<file path="src/rtl/program_loader.sv">
// rtl/program_loader.sv - boot-time framed byte stream loader into main memory
// Holds the CPU in reset until a frame with a good checksum has been written.
module program_loader #(
  parameter logic [15:0] BASE_ADDR = 16'h0000,
  parameter logic [15:0] ADDR_STEP = 16'd2,
  parameter int unsigned MAX_WORDS = 500
) (
  input  logic        CLK,
  input  logic        RESET_N,
  input  logic        START,
  input  logic [7:0]  RX_DATA,
  input  logic        RX_VALID,
  output logic        RX_READY,
  output logic [15:0] LD_ADDR,
  output logic [15:0] LD_DATA,
  output logic        LD_WE,
  output logic        CPU_HOLD,
  output logic        DONE,
  output logic [1:0]  ERROR,
  output logic [15:0] WORD_CNT
);

  typedef enum logic [3:0] {
    S_IDLE    = 4'd0,
    S_LEN_LO  = 4'd1,
    S_LEN_HI  = 4'd2,
    S_DATA_LO = 4'd3,
    S_DATA_HI = 4'd4,
    S_WRITE   = 4'd5,
    S_CHECK   = 4'd6,
    S_DONE    = 4'd7,
    S_ERR     = 4'd8
  } state_t;

  localparam logic [1:0] ERR_NONE = 2'b00;
  localparam logic [1:0] ERR_LEN  = 2'b01;
  localparam logic [1:0] ERR_SUM  = 2'b10;

  state_t      r_state;
  state_t      w_next;
  logic [7:0]  r_sum;
  logic [7:0]  r_len_lo;
  logic [15:0] r_len;
  logic [7:0]  r_lo;
  logic [15:0] r_ld_addr;
  logic [15:0] r_ld_data;
  logic [15:0] r_word_cnt;
  logic [1:0]  r_error;

  logic        w_rx_ready;
  logic        w_take;
  logic        w_start_ok;
  logic [15:0] w_len_full;
  logic        w_len_over;
  logic [15:0] w_cnt_next;
  logic [7:0]  w_sum_next;
  logic [15:0] w_addr;

  assign w_take     = RX_VALID && w_rx_ready;
  assign w_start_ok = START && (r_state == S_IDLE || r_state == S_DONE || r_state == S_ERR);
  assign w_len_full = {RX_DATA, r_len_lo};
  assign w_len_over = {16'd0, w_len_full} > MAX_WORDS;
  assign w_cnt_next = r_word_cnt + 16'd1;
  assign w_sum_next = r_sum + RX_DATA;
  assign w_addr     = BASE_ADDR + r_word_cnt * ADDR_STEP;

  always_ff @(posedge CLK or negedge RESET_N) begin
    if (!RESET_N) begin
      r_state <= S_IDLE;
    end else begin
      r_state <= w_next;
    end
  end

  always_comb begin
    w_next = r_state;
    case (r_state)
      S_IDLE, S_DONE, S_ERR: begin
        if (START) w_next = S_LEN_LO;
      end
      S_LEN_LO: begin
        if (w_take) w_next = S_LEN_HI;
      end
      S_LEN_HI: begin
        if (w_take) begin
          if (w_len_over)               w_next = S_ERR;
          else if (w_len_full == 16'd0) w_next = S_CHECK;
          else                          w_next = S_DATA_LO;
        end
      end
      S_DATA_LO: begin
        if (w_take) w_next = S_DATA_HI;
      end
      S_DATA_HI: begin
        if (w_take) w_next = S_WRITE;
      end
      S_WRITE: begin
        w_next = (w_cnt_next == r_len) ? S_CHECK : S_DATA_LO;
      end
      S_CHECK: begin
        if (w_take) w_next = (w_sum_next == 8'h00) ? S_DONE : S_ERR;
      end
      default: w_next = S_IDLE;
    endcase
  end

  always_comb begin
    w_rx_ready = 1'b0;
    LD_WE      = 1'b0;
    DONE       = 1'b0;
    CPU_HOLD   = 1'b1;
    case (r_state)
      S_LEN_LO, S_LEN_HI, S_DATA_LO, S_DATA_HI, S_CHECK: w_rx_ready = 1'b1;
      S_WRITE: LD_WE = 1'b1;
      S_DONE: begin
        DONE     = 1'b1;
        CPU_HOLD = 1'b0;
      end
      default: ;
    endcase
  end

  // Address and data are latched as the high byte arrives so they are stable for the whole WRITE cycle.
  always_ff @(posedge CLK or negedge RESET_N) begin
    if (!RESET_N) begin
      r_sum      <= 8'h00;
      r_len_lo   <= 8'h00;
      r_len      <= 16'd0;
      r_lo       <= 8'h00;
      r_ld_addr  <= 16'd0;
      r_ld_data  <= 16'd0;
      r_word_cnt <= 16'd0;
      r_error    <= ERR_NONE;
    end else if (w_start_ok) begin
      r_sum      <= 8'h00;
      r_word_cnt <= 16'd0;
      r_error    <= ERR_NONE;
    end else begin
      if (w_take) r_sum <= w_sum_next;
      case (r_state)
        S_LEN_LO: begin
          if (w_take) r_len_lo <= RX_DATA;
        end
        S_LEN_HI: begin
          if (w_take) begin
            r_len <= w_len_full;
            if (w_len_over) r_error <= ERR_LEN;
          end
        end
        S_DATA_LO: begin
          if (w_take) r_lo <= RX_DATA;
        end
        S_DATA_HI: begin
          if (w_take) begin
            r_ld_data <= {RX_DATA, r_lo};
            r_ld_addr <= w_addr;
          end
        end
        S_WRITE: r_word_cnt <= w_cnt_next;
        S_CHECK: begin
          if (w_take && w_sum_next != 8'h00) r_error <= ERR_SUM;
        end
        default: ;
      endcase
    end
  end

  assign RX_READY = w_rx_ready;
  assign LD_ADDR  = r_ld_addr;
  assign LD_DATA  = r_ld_data;
  assign WORD_CNT = r_word_cnt;
  assign ERROR    = r_error;

endmodule

</file>
<file path="config.mk">
export PLATFORM = ihp-sg13g2
export DESIGN_NAME = program_loader
export DESIGN_NICKNAME = d
export VERILOG_FILES = /design/src/rtl/program_loader.sv
export SDC_FILE = /design/constraint.sdc
export NUM_CORES = 1
export LEC_CHECK = 0
export BUFFER_PORTS_ARGS = -buffer_cell sg13g2_buf_1
export CORE_MARGIN = 20
export CORE_UTILIZATION = 54
export CTS_BUF_LIST = sg13g2_buf_8
export DETAILED_ROUTE_END_ITERATION = 8
export MAX_ROUTING_LAYER = Metal4
export PLACE_DENSITY = 0.8
export SYNTH_ARGS = -nofsm -noshare
export SYNTH_HDL_FRONTEND = slang
export SYNTH_SLANG_ARGS = --single-unit
export TNS_END_PERCENT = 10
</file>
<file path="constraint.sdc">
create_clock -name CLK -period 1.6 [get_ports CLK]
set_input_delay 0 -clock CLK [delete_from_list [all_inputs] [get_ports CLK]]
set_output_delay 0 -clock CLK [all_outputs]
set_load 0.1 [all_outputs]
</file>
# Word level (Yosys, flattened, before mapping)
# Index checks and enable logic that the tools add are counted.
[word_totals] ff_bits=93 latchBits=0 mem_bits_rw=0 rom_bits=0 input_bits=12 output_inout_bits=54 elab_cells=75 mem_count=0
[op_classes] addsub=2 mul=0 n_div=0 magnitude_cmp=1 n_eq_ne=18 shifts=0 muxes=24 bitwise=1 n_reduce_logical=20
[ops] op="$mux 16" n=2
[ops] op="$mux 4" n=8
[ops] op="$pmux 4 s7" n=1
[ops] op="$add 16x1->16 const B" n=1
[ops] op="$eq 16x16->1" n=1
[ops] op="$eq 4x3->1 const B" n=4
[ops] op="$gt 16x9->1 const B" n=1
[ops] op="$logic_not 16->1" n=1
[ops] op="$mux 8" n=2
[ops] op="$ne 2x2->1 const B" n=6
[ops] op="$reduce_and 3->1" n=4
[ops] op="$ne 3x3->1 const B" n=3
[ops] op="$add 8x8->8" n=1
[ops] op="$eq 4x2->1 const B" n=2
[ops] op="$logic_not 8->1" n=1
[ops] op="$mux 2" n=4
[ops] op="$reduce_bool 8->1" n=1
[ops] op="$mux 3" n=2
[ops] op="$reduce_and 6->1" n=1
[ops] op="$reduce_or 5->1" n=1
[ops] op="$eq 4x1->1 const B" n=1
[ops] op="$eq 4x4->1 const B" n=1
[ops] op="$logic_not 4->1" n=1
[ops] op="$mux 1" n=4
[ops] op="other kinds (8)" n=12

# Longest topological paths before layout
[depth] depth_word=8 ltp_mapped=11 depth_no_buf=8

# Worst setup path after synthesis
# No wires, ideal clock.
[synth_timing] path_kind="register to register" start="register r_word_cnt[6] (netlist: WORD_CNT[6])" end="register r_state[0]" setup_ns=0.130 arrival_time_ns=2.015 required_time_ns=1.470 slack_ns=-0.544 path_stages_with_launch=10 path_buffers=1 synth_period_minus_slack_ns=2.144 path_cell_list="dfrbpq_1 buf_16 nand4_1 nor3_2 mux2_2 mux2_1 mux2_1 or4_1 a221oi_1 a22oi_1"
[synth_between] elab_chain_len=4
[synth_rtl] element="start: declaration" line="47" rtl="logic [15:0] r_word_cnt;"
[synth_rtl] element="start signal: assignment" line="159" rtl="S_WRITE: r_word_cnt <= w_cnt_next;"
[synth_rtl] element="$add 16x1->16" line="63" rtl="assign w_cnt_next = r_word_cnt + 16'd1;"
[synth_rtl] element="$eq 16x16->1" line="98" rtl="w_next = (w_cnt_next == r_len) ? S_CHECK : S_DATA_LO;"
[synth_rtl] element="$mux 3" line="98"
[synth_rtl] element="$pmux 4 s7" line="77" rtl="case (r_state)"
[synth_rtl] element="end signal: assignment" line="71" rtl="r_state <= w_next;"
[synth_rtl] element="end: declaration" line="39" rtl="state_t r_state;"
# Every way passes these cells.
# A chain may end at the register's enable or synchronous reset.

# Worst setup path in the final report
[layout_timing] start="register r_word_cnt[4] (netlist: WORD_CNT[4])" end="register r_state[0]"
# Same word-level chain as after synthesis.

==> results_dict.tcl <==
set metrics [dict create \
    grt_max_degree 17 \
    ff2ff_setup_slack_ps -50 \
    synth_area_leaders "dfrbpq_1, mux2_1, o21ai_1" \
    grt_pass1_vias 4171 \
    relSlewSlack_pct 82.8 \
    synth_most_common_cell "dfrbpq_1" \
    dp_hpwl_mm 13.7 \
    cts_buffers 17 \
    syn-num-nets 522 \
    r2r_end "r_state[0]" \
    grtUsageTotal_pct 11.8 \
    final_cells 650 \
    ys_types 35 \
    routed_wl_mm 17.8 \
    worst-setup-path-type "register to register" \
    synth_area_leader_cell "dfrbpq_1" \
    drt-vias-per-instance 6.44 \
    initial_utilization_pct 56.6 \
    setup_ws_ps -48.8 \
    period_needed_ps 1650 \
    grt_pass1_wl_mm 28.0 \
    r2r_start "WORD_CNT[4]" \
    cts_htree_levels 4 \
    synth_seq_area_share_pct 49.8 \
    antenna_cells 0 \
    synth_ff_type "dfrbpq_1" \
    final-setup-viol-count 1 \
    fin_crit_sh_pct 103 \
    syn_area_um2 9150 \
    drcViolationCount 0 \
    multiInputGateArea_um2 4120 \
    nets 649 \
    cp.required_ps 1690 \
    rsz0062_at_grt "true" \
    syn_area_per_cell_um2 17.9 \
    synth_common_cells "dfrbpq_1, mux2_1, o21ai_1" \
    cts_root_buffer "buf_8" \
    overflow 0 \
    hold_end "r_sum[0]" \
    tightest_slew_ps 431 \
    tns_ps -48.8 \
    core-area_um2 16200 \
    final_util_pct 64.7 \
    fillCellCount 760 \
    fmax_mhz 606 \
    first_pass_iters 5 \
    start_kind "register" \
    row_count 33 \
    slew_viol_final 0 \
    crit_arrival_ps 1740 \
    powerDensity_nw_per_um2 963 \
    dieArea_um2 29000 \
    r2r_cells 10 \
    antenna_left 0 \
    peakVddDrop_mv 8.12 \
    worstSetupEndpointType "register" \
    violations "max-fanout violations, negative setup slack" \
    fp.dieW_um 170 \
    gp_congestion 0.636 \
    dr.first_iter.drc_count 323 \
    postSynthCellCount 510 \
    vias 4188 \
    drv_fanout 1 \
    drv_cap 0 \
    pin_count 66 \
    ys.warnings.count 1 \
    p_total_w 0.0101 \
    clock_latency_ps 230 \
    drive_above_1_share_pct 9.38 \
    hold_path.class "input pin to register" \
    hp-start "RX_DATA[0]" \
    holdPathStages 3 \
    area_delta_synth_final_pct 14.2 \
    cts_sinks 93 \
    skew_ps 6.77 \
    path_clk_slew_ps 30 \
    cts_tree "built" \
    p_leak_nw 428 \
    die_h_um 170 \
    status "complete, but fails checks" \
    cp_max_fo 4 \
    wl_per_cell_um 27.3 \
    antenna_found_initial 0 \
    place.detailed.instances 613 \
    port-buffer-count 64 \
    synth_top_area_share_pct 49.8 \
    nWellTaps 0 \
    clockBufferDepth 2 \
    ys_ff_latch 93 \
    hold_viol 0 \
    seqCellArea_um2 4580 \
]
==> per-stage QoR <==
| stage | hold slack [ps] | instance area [um^2] | worst slack, ps |
|---|---|---|---|
| finish | 39.0 | 10500 | -48.8 |
| global route | 32.0 | 10500 | -121 |
| global placement | 255 | 9900 | 3.74 |
| CTS | 18.4 | 10400 | -32.2 |
| detailed placement | 265 | 9900 | -36.1 |
| floorplan | 97.0 | 9180 | -310 |
==> worst max-delay path: stages, from the launching register on <==
cell and delay [ps]:
dfrbpq_2 190, nand4_1 110, buf_2 120, nor3_2 140, buf_2 130, xnor2_1 70
mux2_1 130, mux2_1 120, or4_1 230, a221oi_1 170, a22oi_1 100
==> placed cells by master (no fill, tap or decap), types with 3 or more instances in the layout <==
master	count
nand3b_1	8
nand3_1	15
xnor2_1	18
o21ai_1	54
nor4_1	4
inv_1	31
and4_1	3
buf_8	19
xor2_1	9
a22oi_1	7
nor3_2	3
a221oi_1	3
nand2b_1	6
or2_1	3
nor2b_1	10
buf_2	17
a21o_1	8
or4_1	6
nand4_1	12
a21oi_1	19
mux2_1	68
buf_1	132
and3_1	4
nor3_1	12
dfrbpq_2	12
nor2_1	33
nand2_1	32
and2_1	8
dfrbpq_1	81
==> cells by family after synthesis <==
| logic type | share of synthesized area, % |
|---|---|
| other | 0.0793 |
| AOI/OAI and AO/OA | 9.65 |
| muxes | 13.7 |
| xor gates and xnor gates | 4.28 |
| and+or+nand+nor | 17.1 |
| DFF | 49.8 |
| buffers and inverters | 5.41 |
==> report_power, final <==
part	switching, W	total, W	internal, W
clock network	0.000617	0.00142	0.000803
registers	0.000450	0.00488	0.00443
logic	0.00256	0.00377	0.00121
==> final cells by class <==
| class | count | share of cell area (%) |
|---|---|---|
| Sequential cell | 93 | 43.8 |
| Multi-Input combinational cell | 355 | 39.4 |
| Timing Repair Buffer | 152 | 11.2 |
| Clock buffer | 17 | 3.84 |
| Inverter | 17 | 0.903 |
| Clock inverter | 15 | 0.781 |
| Tie cell | 1 | 0.0694 |
==> flip-flops by register name, indices dropped and copies added, names as in the netlist <==
name,flops
LD_DATA,16
ERROR,2
r_len,16
r_sum,8
WORD_CNT,16
r_state,4
r_lo,8
LD_ADDR,15
r_len_lo,8
==> per-layer routing <==
layer	up-vias	track usage (%)	wire [um]
Metal5	-	-	0
Metal4	0	0.461	858
Metal3	162	12.3	7320
Metal2	1908	22.4	9580
Metal1	2118	-	-
==> how the worst max path moves through the flow <==
stage	slack, ps	to	from	cells past startpoint
floorplan	-310	r_state[0]	WORD_CNT[4]	9
finish	-50	r_state[0]	WORD_CNT[4]	10
CTS	-30	r_state[0]	WORD_CNT[1]	9
global placement	4	r_state[0]	WORD_CNT[0]	9
global route	-120	r_state[0]	WORD_CNT[1]	9
detailed placement	-40	r_state[0]	WORD_CNT[10]	9
==> what timing repair did <==
item,4_1_cts,5_1_grt
hold buffers,0,0
endpoints found under the setup margin,2,20
pin swaps,8,3
resized for setup,2,8
setup buffers,4,1
(Power assumes the default switching activity.)
